`config.mk`:
```
export PLATFORM = ihp-sg13g2
export DESIGN_NAME = timer_irq_gen_flat
export DESIGN_NICKNAME = d
export VERILOG_FILES = /design/src/rtl/timer_irq_gen_if.sv /design/src/rtl/timer_irq_gen.sv /design/src/flat_wrapper.sv
export SDC_FILE = /design/constraint.sdc
export NUM_CORES = 1
export LEC_CHECK = 0
export ABC_CLOCK_PERIOD_IN_PS = 1800
export BUFFER_PORTS_ARGS = -buffer_cell sg13g2_buf_2
export CAP_MARGIN = 20
export CORE_UTILIZATION = 45
export DETAILED_ROUTE_END_ITERATION = 12
export GPL_TIMING_DRIVEN = 0
export HOLD_SLACK_MARGIN = 0.05
export PLACE_DENSITY = 0.69
export SETUP_SLACK_MARGIN = 0.05
export SLEW_MARGIN = 20
export SYNTH_ARGS = -nofsm -noshare
export SYNTH_HDL_FRONTEND = slang
export SYNTH_SLANG_ARGS = --single-unit
```
`constraint.sdc`:
```
create_clock -name clk -period 1.8 [get_ports clk]
set_input_delay 0.18 -clock clk [delete_from_list [all_inputs] [get_ports clk]]
set_output_delay 0.18 -clock clk [all_outputs]
set_load 0.05 [all_outputs]
```
`src/rtl/timer_irq_gen_if.sv`:
```
//------------------------------------------------------------------------------
// Module   : timer_irq_gen_if
// Brief    : Data-bus slave port of the countdown timer (address/strobe/data).
// Revision : 1.0 - initial release
//------------------------------------------------------------------------------
`default_nettype none

interface timer_irq_gen_if;
  logic [31:0] addr;
  logic        we;
  logic [31:0] wdata;
  logic [31:0] rdata;

  modport master (output addr, output we, output wdata, input rdata);
  modport slave  (input addr, input we, input wdata, output rdata);
endinterface

`default_nettype wire

```
`src/rtl/timer_irq_gen.sv`:
```
//------------------------------------------------------------------------------
// Module   : timer_irq_gen
// Brief    : Memory-mapped countdown timer raising a level IRQ on expiry.
//            Optional prescaler enabled by macro TIMER_PRESCALE_EN.
// Revision : 1.0 - initial release
//------------------------------------------------------------------------------
`default_nettype none

module timer_irq_gen #(
  parameter int CNT_W = 32
) (
  input  wire logic          clk,
  input  wire logic          reset,
  timer_irq_gen_if.slave     bus,
  output logic               irq
);

  localparam logic [1:0] c_IDLE = 2'd0;
  localparam logic [1:0] c_LOAD = 2'd1;
  localparam logic [1:0] c_CNT  = 2'd2;
  localparam logic [1:0] c_INT  = 2'd3;

  logic [1:0]       r_state;
  logic [1:0]       w_next_state;
  logic             r_en;
  logic [1:0]       r_mode;
  logic             r_im;
  logic             r_pending;
  logic [CNT_W-1:0] r_preset;
  logic [CNT_W-1:0] r_count;

  logic             w_wr_ctrl;
  logic             w_wr_preset;
  logic             w_tick;
  logic             w_auto;
  logic             w_last;
  logic             w_load;
  logic             w_dec;
  logic             w_int;
  logic [7:0]       w_ps_rd;
  logic [31:0]      w_preset_rd;
  logic [31:0]      w_count_rd;
  logic             w_unused;

  assign w_wr_ctrl   = bus.we && (bus.addr[3:2] == 2'd0);
  assign w_wr_preset = bus.we && (bus.addr[3:2] == 2'd1);
  // MODE encodings 2 and 3 fall back to one-shot
  assign w_auto      = (r_mode == 2'd1);
  assign w_last      = (r_count <= CNT_W'(1));
  assign w_unused    = ^{bus.addr[31:4], bus.addr[1:0], bus.wdata};

`ifdef TIMER_PRESCALE_EN
  logic [7:0] r_prescale;
  logic [7:0] r_pscnt;

  assign w_tick  = (r_pscnt == r_prescale);
  assign w_ps_rd = r_prescale;

  always_ff @(posedge clk or negedge reset) begin
    if (!reset) begin
      r_prescale <= 8'h00;
      r_pscnt    <= 8'h00;
    end else begin
      if (w_wr_ctrl)
        r_prescale <= bus.wdata[15:8];
      if ((r_state != c_CNT) || w_tick)
        r_pscnt <= 8'h00;
      else
        r_pscnt <= r_pscnt + 8'h01;
    end
  end
`else
  assign w_tick  = 1'b1;
  assign w_ps_rd = 8'h00;
`endif

  // State register
  always_ff @(posedge clk or negedge reset) begin
    if (!reset)
      r_state <= c_IDLE;
    else
      r_state <= w_next_state;
  end

  // Next-state logic
  always_comb begin
    w_next_state = r_state;
    case (r_state)
      c_IDLE: if (r_en) w_next_state = c_LOAD;
      c_LOAD: w_next_state = c_CNT;
      c_CNT: begin
        if (!r_en)
          w_next_state = c_IDLE;
        else if (w_tick && w_last)
          w_next_state = c_INT;
      end
      c_INT:  w_next_state = w_auto ? c_LOAD : c_IDLE;
      default: w_next_state = c_IDLE;
    endcase
  end

  // State-decoded datapath controls
  always_comb begin
    w_load = 1'b0;
    w_dec  = 1'b0;
    w_int  = 1'b0;
    case (r_state)
      c_LOAD:  w_load = 1'b1;
      c_CNT:   w_dec  = r_en && w_tick;
      c_INT:   w_int  = 1'b1;
      default: ;
    endcase
  end

  always_ff @(posedge clk or negedge reset) begin
    if (!reset) begin
      r_en      <= 1'b0;
      r_mode    <= 2'd0;
      r_im      <= 1'b0;
      r_pending <= 1'b0;
      r_preset  <= '0;
      r_count   <= '0;
    end else begin
      // A CTRL write takes priority over the INT-state side effects
      if (w_wr_ctrl) begin
        r_en   <= bus.wdata[0];
        r_mode <= bus.wdata[2:1];
        r_im   <= bus.wdata[3];
      end else if (w_int && !w_auto) begin
        r_en   <= 1'b0;
      end

      // LOAD only follows INT in auto-reload, giving a one-cycle pending pulse
      if (w_wr_ctrl)
        r_pending <= 1'b0;
      else if (w_int)
        r_pending <= 1'b1;
      else if (w_load)
        r_pending <= 1'b0;

      if (w_wr_preset)
        r_preset <= bus.wdata[CNT_W-1:0];

      if (w_load)
        r_count <= r_preset;
      else if (w_dec)
        r_count <= w_last ? '0 : (r_count - CNT_W'(1));
    end
  end

  generate
    if (CNT_W < 32) begin : g_ext_pad
      assign w_preset_rd = {{(32-CNT_W){1'b0}}, r_preset};
      assign w_count_rd  = {{(32-CNT_W){1'b0}}, r_count};
    end else begin : g_ext_full
      assign w_preset_rd = r_preset;
      assign w_count_rd  = r_count;
    end
  endgenerate

  always_comb begin
    bus.rdata = 32'h0;
    case (bus.addr[3:2])
      2'd0:    bus.rdata = {16'h0, w_ps_rd, 4'h0, r_im, r_mode, r_en};
      2'd1:    bus.rdata = w_preset_rd;
      2'd2:    bus.rdata = w_count_rd;
      default: bus.rdata = 32'h0;
    endcase
  end

  assign irq = r_pending & r_im;

endmodule

`default_nettype wire
```
`src/flat_wrapper.sv`:
```
// flat-port wrapper written by rule: the top's interface ports become plain ports
module timer_irq_gen_flat 
#(
  parameter int CNT_W = 32
)
  (clk, reset, irq, bus_addr, bus_we, bus_wdata, bus_rdata);
  timer_irq_gen_if bus_i ();
  input  wire logic clk;
  input  wire logic reset;
  output logic irq;
  input wire logic [$bits(bus_i.addr)-1:0] bus_addr;
  input wire logic [$bits(bus_i.we)-1:0] bus_we;
  input wire logic [$bits(bus_i.wdata)-1:0] bus_wdata;
  output wire logic [$bits(bus_i.rdata)-1:0] bus_rdata;
  assign bus_i.addr = bus_addr;
  assign bus_i.we = bus_we;
  assign bus_i.wdata = bus_wdata;
  assign bus_rdata = bus_i.rdata;
  timer_irq_gen #(.CNT_W(CNT_W)) u_core (.clk(clk), .reset(reset), .bus(bus_i), .irq(irq));
endmodule
```
; ---- Word level (Yosys, flattened, before mapping)
; Index checks and enable logic that the tools add are counted.
[classes]
bitwise = 1
add_sub_neg = 1
n_reduce_logical = 10
mux = 17
n_eq_ne = 8
order_cmp = 1
[ops]
columns = operator, count
row1 = 32-bit two-way mux, 3
row2 = 32-bit case mux with 3 select lines, 1
row3 = "32-bit by 1-bit less-or-equal comparator with 1-bit output, second input constant", 1
row4 = "32-bit by 1-bit subtractor with 32-bit output, second input constant", 1
row5 = 1-bit two-way mux, 9
row6 = 2-bit case mux with 4 select lines, 1
row7 = "2-bit by 1-bit == test with 1-bit output, second input constant", 3
row8 = "2-bit == test, second input constant", 3
row9 = 2-bit two-way mux, 3
row10 = 2-bit zero test, 2
row11 = 2-bit nonzero test, 2
row12 = 1-bit logical AND, 3
row13 = "3-bit inequality test, second input constant", 1
row14 = 3-bit nonzero test, 1
row15 = "2-bit by 1-bit inequality test with 1-bit output, second input constant", 1
row16 = 2-bit AND reduction, 1
row17 = 1-bit AND, 1
row18 = 1-bit zero test, 1
[totals]
inputBits = 67
ff_bits = 71
output_inout_bits = 33
elab_cells = 45

; ---- Longest topological paths before layout
; Gate-level depths: netlist (run 1).
[depth]
depth_word = 5
mapped_depth = 9
ltp_nobuf = 5

; ---- Least setup slack after synthesis (run 1)
; OpenSTA, ideal clock, no wires.
[synth_path]
path_kind = register -> register
start = reg u_core.r_count[6]
end = reg u_core.r_count[20]
n_path_buf = 2
synth_period_minus_slack_ns = 1.269
path_stages_with_launch = 8
slack_ns = 0.531
setup_time_ns = 0.131
arrival_time_ns = 1.137
cell_sequence = dfrbpq_1 -> nor4_2 -> nand4_1 -> or4_1 -> buf_4 -> buf_16 -> nand3_1 -> nand4_1
[synth_between]
elab_chain_len = 4
word_cells_on_any_way = 5
[synth_lines]
columns = element, line
row1 = start: declaration, timer_irq_gen.sv:30  ; logic [CNT_W-1:0] r_count;
row2 = start signal: assignment, timer_irq_gen.sv:145  ; r_count <= r_preset;
row3 = start signal: assignment, timer_irq_gen.sv:147  ; r_count <= w_last ? '0 : (r_count - CNT_W'(1));
row4 = 32-bit by 1-bit subtractor with 32-bit output or 32-bit by 1-bit less-or-equal comparator with 1-bit output (tied branches), "timer_irq_gen.sv:147, timer_irq_gen.sv:49"
row5 = 32-bit two-way mux *, timer_irq_gen.sv:147
row6 = 32-bit two-way mux *, timer_irq_gen.sv:146  ; else if (w_dec)
row7 = 32-bit two-way mux *, timer_irq_gen.sv:144  ; if (w_load)
; Mark *: on every way between the ends. The rest lies on a longest branch, timed or not. The select of a mux whose other input is x is not followed.
; A chain may end at the register's enable or synchronous reset.

; ---- Final worst setup path (run 1)
[layout_path]
start = reg u_core.r_count[14]
end = reg u_core.r_count[26]
; Same word-level chain as after synthesis.

==> results of run 1 <==
report_power, final:
part,internal (uW),switching (uW)
logic,746,1040
registers,2800,304
clock network,684,445
total,4230,1790
state kept, by name, summed over array words and instances (netlist names):
register / flops
u_core.r_count: 32
u_core.r_preset: 32
u_core.r_mode: 2
u_core.r_state: 2
u_core.r_en: 1
u_core.r_im: 1
u_core.r_pending: 1
repair_timing:
action                     CTS  global route
setup endpoints to repair    9            24
hold buffers                32             0
setup buffers                0             4
gates resized for setup      2             7
hold endpoints to repair    36             0
pin swaps                    0             1
cells in the final DEF, fill, tap and decap left out, drive strengths merged:
master and count:
nor2 13, nor4 10, and3 1, dlygate4sd3 32, and4 1, dfrbpq 71, or3 3, nor2b 8
xnor2 3, inv 44, a22oi 53, mux2 35, or4 6, buf 167, a21o 3, nand3 39
or2 7, a221oi 1, nand2b 11, o21ai 26, nand4 8, and2 7, nor3 9, a21oi 10
nand2 24, nand3b 11, xor2 1
per-stage QoR:
| step | instance area, um2 | instances |
|---|---|---|
| final | 9180 | 604 |
| after global routing | 9180 | 604 |
| after CTS | 9130 | 600 |
| after detailed placement | 8150 | 542 |
| after global placement | 7880 | 505 |
| after floorplan | 7260 | 437 |
worst max-delay path: stages (launching register included):
cell	delay (ps)
dfrbpq_1	230
nor4_2	180
nand4_1	140
buf_1	120
buf_2	130
or4_1	200
buf_4	100
nand2_1	60
buf_8	80
buf_2	150
a221oi_1	110
routing by layer:
layer | global-route usage, % | vias up
Metal4 | 0.380 | 2
Metal2 | 21.0 | 1726
Metal1 | - | 1942
Metal5 | 0 | -
Metal3 | 14.2 | 145
cell type report:
cell class              instances  area [um2]
repair buffers                141        1450
clock inverters                 9        49.0
plain buffers                  41         417
multi-input cells             290        3200
inverters                      35         191
flip-flops and latches         71        3480
clock buffers                  17         392
fillers                       845        6630
worst paths after layout:
path                                           startpoint                              to  slack, ps  cells past startpoint
setup / recovery           u_core.r_count[14]$_DFFE_PN0P_  u_core.r_count[26]$_DFFE_PN0P_        170                     10
hold / removal                                     bus_we    u_core.r_pending$_DFFE_PN0P_        160                      4
setup reg to reg           u_core.r_count[14]$_DFFE_PN0P_  u_core.r_count[26]$_DFFE_PN0P_        170                     10
hold reg to reg            u_core.r_preset[2]$_DFFE_PN0P_   u_core.r_count[2]$_DFFE_PN0P_        310                      2
max in group asynchronous                           reset  u_core.r_preset[5]$_DFFE_PN0P_        720                      5
min in group asynchronous                           reset  u_core.r_count[28]$_DFFE_PN0P_        380                      3
cell families (layout without fill, tap and decap cells):
logic type / count (synthesis) / in the layout
XOR/XNOR: 4 / 4
buffers and inverters: 76 / 243
AND/OR/NAND/NOR: 158 / 158
multiplexers: 35 / 35
AO/OA/AOI/OAI: 93 / 93
flip-flops: 71 / 71
Yosys cell counts, types with 3 or more instances:
master,number
or2_1,6
inv_1,35
buf_8,3
or3_1,3
a21o_1,3
nand3b_1,11
buf_2,10
nand4_1,8
and2_1,7
buf_1,25
o21ai_1,26
dfrbpq_1,71
a21oi_1,10
nor4_2,3
xnor2_1,3
a22oi_1,53
or4_1,6
nor2_1,12
nand2b_1,11
nor4_1,7
nand2_1,24
nor2b_1,8
nor3_1,9
mux2_1,35
nand3_1,39
==> summary.txt, run 1 <==
Synthesis
  – Multiplexer share of the synthesized area: 8.74%
  – Synthesis Warnings: 1
  – Synth top area share: 47.9%
  – Post-synthesis sequential area ratio: 47.9%
  – Post-synthesis xor/xnor area fraction: 0.799%
  – Post-synth cell types: 33
  – Compound-Gate Fraction of Synth Area: 13.1%
  – Largest family of logic cells by synthesized area: simple AND/OR/NAND/NOR gates
  – Simple-gate share of the synthesized area: 21.1%
  – Largest area contributor in the netlist: dfrbpq_1
  – Ys flop type: dfrbpq_1
  – Post-Syn Nets: 504
  – Register bit count reported by yosys: 71
  – Post-Syn Instances: 437
  – Synth top area cells: dfrbpq_1 (48%), mux2_1 (8.7%), a22oi_1 (7.9%), nand3_1 (4.9%), o21ai_1 (3.2%)
  – Cell area after synthesis: 7260 um2
  – Synthesized area per cell: 16.6 um2

Route
  – 1st-pass router iterations: 4
  – DRT Metal2 WL: 8.12 mm
  – Overall routed net length: 16.7 mm
  – 1st-iter DRT viols: 273
  – Highest Signal Layer: Metal5
  – Routed length on Metal4: 884 um
  – Final ANT Viol Nets: 0
  – DRC Markers: 0
  – Vias/cell: 6.32
  – Metal3 routed WL: 7.69 mm
  – WL per Instance: 27.7 um
  – Via Count: 3815

STA
  – Final setup fails: 0
  – Relative slew slack: 83.1%
  – TNS Setup: 0 ps
  – Worst Tran Pin Value: 423 ps
  – Fin crit share: 90.8%
  – Final Hold Fails: 0
  – FMAX: 612 MHz
  – Final Max Tran Viols: 0
  – Max-fanout violation count: 1
  – Clock period minus final worst setup slack: 1630 ps
  – RSZ-0062 raised after global routing: false
  – Hold Slack: 162 ps
  – Clock Skew: 2.85 ps
  – Final worst slack: 165 ps

Clock tree
  – Reg clk slew, reported paths: 30 ps
  – Clock root cell: buf_4
  – Worst-Skew Late Latency: 330 ps
  – CTS tree: done
  – Cts bufs inserted: 17
  – Clock Sinks: 71
  – Max clock buf depth: 2
  – CTS H-Tree Depth: 4

Die
  – Die height: 162 um
  – Row count: 33
  – Tap Count: 0
  – Core footprint: 15800 um2
  – Initial core utilization: 46.0%
  – Die width: 162 um
  – Die Area: 26300 um2
  – # IOs: 100

Global route
  – Vias in the first global route: 3884
  – Grt total ovfl: 0
  – Global-route wire length before repair: 25.8 mm
  – Initial antenna violation count: 0
  – GRT Total Usage: 8.70%
  – Largest net degree at the start of global routing: 17

Critical path
  – Crit path DAT: 1820 ps
  – CP Class: reg -> reg
  – Critical Path Start Type: register
  – Crit path required time: 1990 ps
  – CP Max Fanout: 8
  – CP Capture Type: register

Power
  – Final Power: 6030 uW
  – Leak: 0.477 uW
  – Power density cells: 656 nW/um2
  – Peak VDD IR: 10600 uV

Placed design
  – Placement Setup Slack: -9.94 ps
  – PortBufs: 68
  – HPWL Detailed: 12.4 mm
  – Gp weighted congestion: 0.475

Final layout
  – Final core occ: 58.1%
  – Final #Nets: 664
  – Area grow syn2layout: 26.4%
  – Ant. Diodes: 0
  – Layout cell share with drive strength beyond 1: 19.2%

Worst hold path
  – HP Class: in -> reg

Run status
  – Status: complete, but fails checks
  – Failing checks: max-fanout violations

Run
  – Max-cap viol count: 0
(Power assumes the default switching activity.)
==> inputs of run 2 (changes only) <==
--- a/config.mk
+++ b/config.mk
@@ -7,11 +7,12 @@
 export LEC_CHECK = 0
 export ABC_CLOCK_PERIOD_IN_PS = 1800
 export BUFFER_PORTS_ARGS = -buffer_cell sg13g2_buf_2
-export CAP_MARGIN = 20
+export CAP_MARGIN = 30
 export CORE_UTILIZATION = 45
 export DETAILED_ROUTE_END_ITERATION = 12
 export GPL_TIMING_DRIVEN = 0
 export HOLD_SLACK_MARGIN = 0.05
+export MAX_ROUTING_LAYER = Metal4
 export PLACE_DENSITY = 0.69
 export SETUP_SLACK_MARGIN = 0.05
 export SLEW_MARGIN = 20
==> run 2 against run 1 <==
  * The flow still finishes with violations (max-fanout violations)
  * Global-route usage increased by 3.4 points
  * Total power about the same
  * Register-to-register slack about the same
  * Routed wire length about the same
  * Largest power group unchanged
  * Critical path depth unchanged
  * Die area unchanged
==> summary.txt, run 2 (synthesis results as in run 1) <==
Run status
  – Status: complete, but fails checks
  – Failing checks: max-fanout violations

Global route
  – Global-route wire length before repair: 25.8 mm (about the same)
  – Grt total ovfl: 0 (unchanged)
  – Vias in the first global route: 3910 (+0.67%)
  – GRT Total Usage: 12.1% (+3.4 points)
  – Initial antenna violation count: 0 (unchanged)
  – Largest net degree at the start of global routing: 17 (unchanged)

STA
  – Max-fanout violation count: 1 (unchanged)
  – Hold Slack: 159 ps (-2.80 ps)
  – Final setup fails: 0 (unchanged)
  – RSZ-0062 raised after global routing: false
  – Clock period minus final worst setup slack: 1630 ps (-5.40 ps)
  – Final Hold Fails: 0 (unchanged)
  – Worst Tran Pin Value: 427 ps (+3.19 ps)
  – Relative slew slack: 83.0% (-0.13 points)
  – Clock Skew: 3.49 ps (+0.648 ps)
  – FMAX: 614 MHz (+0.33%)
  – Final Max Tran Viols: 0 (unchanged)
  – Fin crit share: 90.5% (-0.30 points)
  – TNS Setup: 0 ps (unchanged)

Die
  – Initial core utilization: 46.0% (unchanged)
  – Tap Count: 0 (unchanged)
  – Die Area: 26300 um2 (unchanged)
  – Die height: 162 um (unchanged)
  – Die width: 162 um (unchanged)
  – Row count: 33 (unchanged)
  – # IOs: 100 (unchanged)
  – Core footprint: 15800 um2 (unchanged)

Worst hold path
  – HP Class: in -> reg
  – Hold_sp: bus_we
  – Worst Hold End: u_core.r_pending$_DFFE_PN0P_
  – Worst Hold Path Cells: 4 (unchanged)

Route
  – Vias/cell: 6.39 (+1.2%)
  – WL per Instance: 27.7 um (+0.16%)
  – Final ANT Viol Nets: 0 (unchanged)
  – DRC Markers: 0 (unchanged)
  – 1st-iter DRT viols: 256 (-6.2%)
  – Overall routed net length: 16.7 mm (about the same)
  – Via Count: 3855 (+1.0%)
  – 1st-pass router iterations: 4 (unchanged)

Final layout
  – Post-layout instance area: 9170 um2 (about the same)
  – Area grow syn2layout: 26.3% (about the same)
  – Largest registers: u_core.r_count (32), u_core.r_preset (32)
  – Final #Nets: 663 (-0.15%)
  – Number of filler cells placed in the layout: 846 (+0.12%)
  – Most common cell after layout, fill and taps aside: buf_2
  – Leading cell types in the layout, fill and taps excluded: buf_2 (85), dfrbpq_1 (71), buf_1 (58)
  – Non-Filler Instances: 603 (-0.17%)
  – Layout cell share with drive strength beyond 1: 19.2% (+0.032 points)
  – Ant. Diodes: 0 (unchanged)

Power
  – Power density cells: 657 nW/um2 (about the same)
  – Leak: 0.477 uW (about the same)
  – Peak VDD IR: 10600 uV (about the same)
  – Final Power: 6030 uW (about the same)

Clock tree
  – CTS H-Tree Depth: 4 (unchanged)
  – Cts bufs inserted: 17 (unchanged)
  – Reg clk slew, reported paths: 30 ps (about the same)
  – Worst-Skew Late Latency: 330 ps (about the same)
  – Max clock buf depth: 2 (unchanged)
  – CTS tree: done
  – Clock root cell: buf_4
  – Clock Sinks: 71 (unchanged)

Run
  – Max-cap viol count: 0 (unchanged)

Placed design
  – HPWL Detailed: 12.4 mm (unchanged)
  – Gp weighted congestion: 0.586 (+23%)
  – Placed inst area: 8150 um2 (unchanged)
  – PortBufs: 68 (unchanged)
  – Cells after DPL: 542 (unchanged)

Critical path
  – Crit path DAT: 1820 ps (about the same)
  – Critical Path Start Type: register
  – CP Class: reg -> reg
  – Worst reg2reg path endpoint: u_core.r_count[26]$_DFFE_PN0P_
  – Worst reg-to-reg setup slack: 170 ps (about the same)
  – Buf/Inv on CP: 5 (unchanged)
  – CP Max Fanout: 8 (unchanged)
  – Crit path required time: 1990 ps (about the same)
  – Most common cell on crit path: buf_2
  – Reg2Reg Depth: 10 (unchanged)
  – Cell Chain, Critical Path: nor4_2 -> nand4_1 -> buf_1 -> buf_2 -> or4_1 -> buf_4 -> nand2_1 -> buf_8 -> buf_2 -> a221oi_1
  – CP top delay family: simple AND/OR/NAND/NOR gates
  – CP peak stage delay: 230 ps (about the same)
  – Crit path from: u_core.r_count[14]$_DFFE_PN0P_
  – Slowest CP cell: dfrbpq_1
  – CP Capture Type: register
  – Worst r2r src: u_core.r_count[14]$_DFFE_PN0P_
==> run 2: cell type report <==
| class | count | area [um2] | area share, % |
|---|---|---|---|
| plain buffers | 41 | 417 | 4.55 |
| clock inverters | 9 | 49.0 | 0.534 |
| repair buffers | 140 | 1440 | 15.7 |
| inverters | 35 | 191 | 2.08 |
| flip-flops and latches | 71 | 3480 | 37.9 |
| clock buffers | 17 | 392 | 4.27 |
| multi-input cells | 290 | 3200 | 34.9 |
==> run 2: what timing repair did <==
action | CTS | global route
gates resized for setup | 2 | 7
hold buffers | 32 | 0
endpoints found under the setup margin | 9 | 24
setup buffers | 0 | 3
hold endpoints to repair | 36 | 0
pin swaps | 0 | 1
==> run 2: how the worst max path moves through the flow <==
stage,to,slack [ps],cells past startpoint
finish,u_core.r_count[26]$_DFFE_PN0P_,170,10
floorplan,u_core.r_count[20]$_DFFE_PN0P_,530,7
global placement,u_core.r_count[26]$_DFFE_PN0P_,310,8
CTS,u_core.r_count[24]$_DFFE_PN0P_,60,11
detailed placement,u_core.r_count[26]$_DFFE_PN0P_,-10,10
global route,u_core.r_count[25]$_DFFE_PN0P_,50,10
==> run 2: routing by layer <==
layer	routed length, um	track usage (%)	vias to the layer above
Metal1	-	-	1943
Metal5	0	-	-
Metal3	7730	14.2	159
Metal4	982	0.466	0
Metal2	8000	20.9	1753
==> run 2: worst reg2reg max path, delay by kind of cell (launching register included) <==
kind            cells  stage delay [ps]
simple gates        4              580
buf+inv             5              580
flops               1              230
compound gates      1              110
==> run 2: where the power goes <==
part	internal [uW]	switching [uW]
Clock	684	445
Sequential	2800	307
Combinational	742	1040
==> run 2: metrics by stage <==
| step | setup WS (ps) | utilization (%) |
|---|---|---|
| 2_1_floorplan | 531 | - |
| 3_3_place_gp | 310 | 49.9 |
| 3_5_place_dp | -9.94 | 51.6 |
| 4_1_cts | 55.6 | 57.7 |
| 5_1_grt | 52.9 | 58.0 |
| 6_report | 171 | 58.0 |
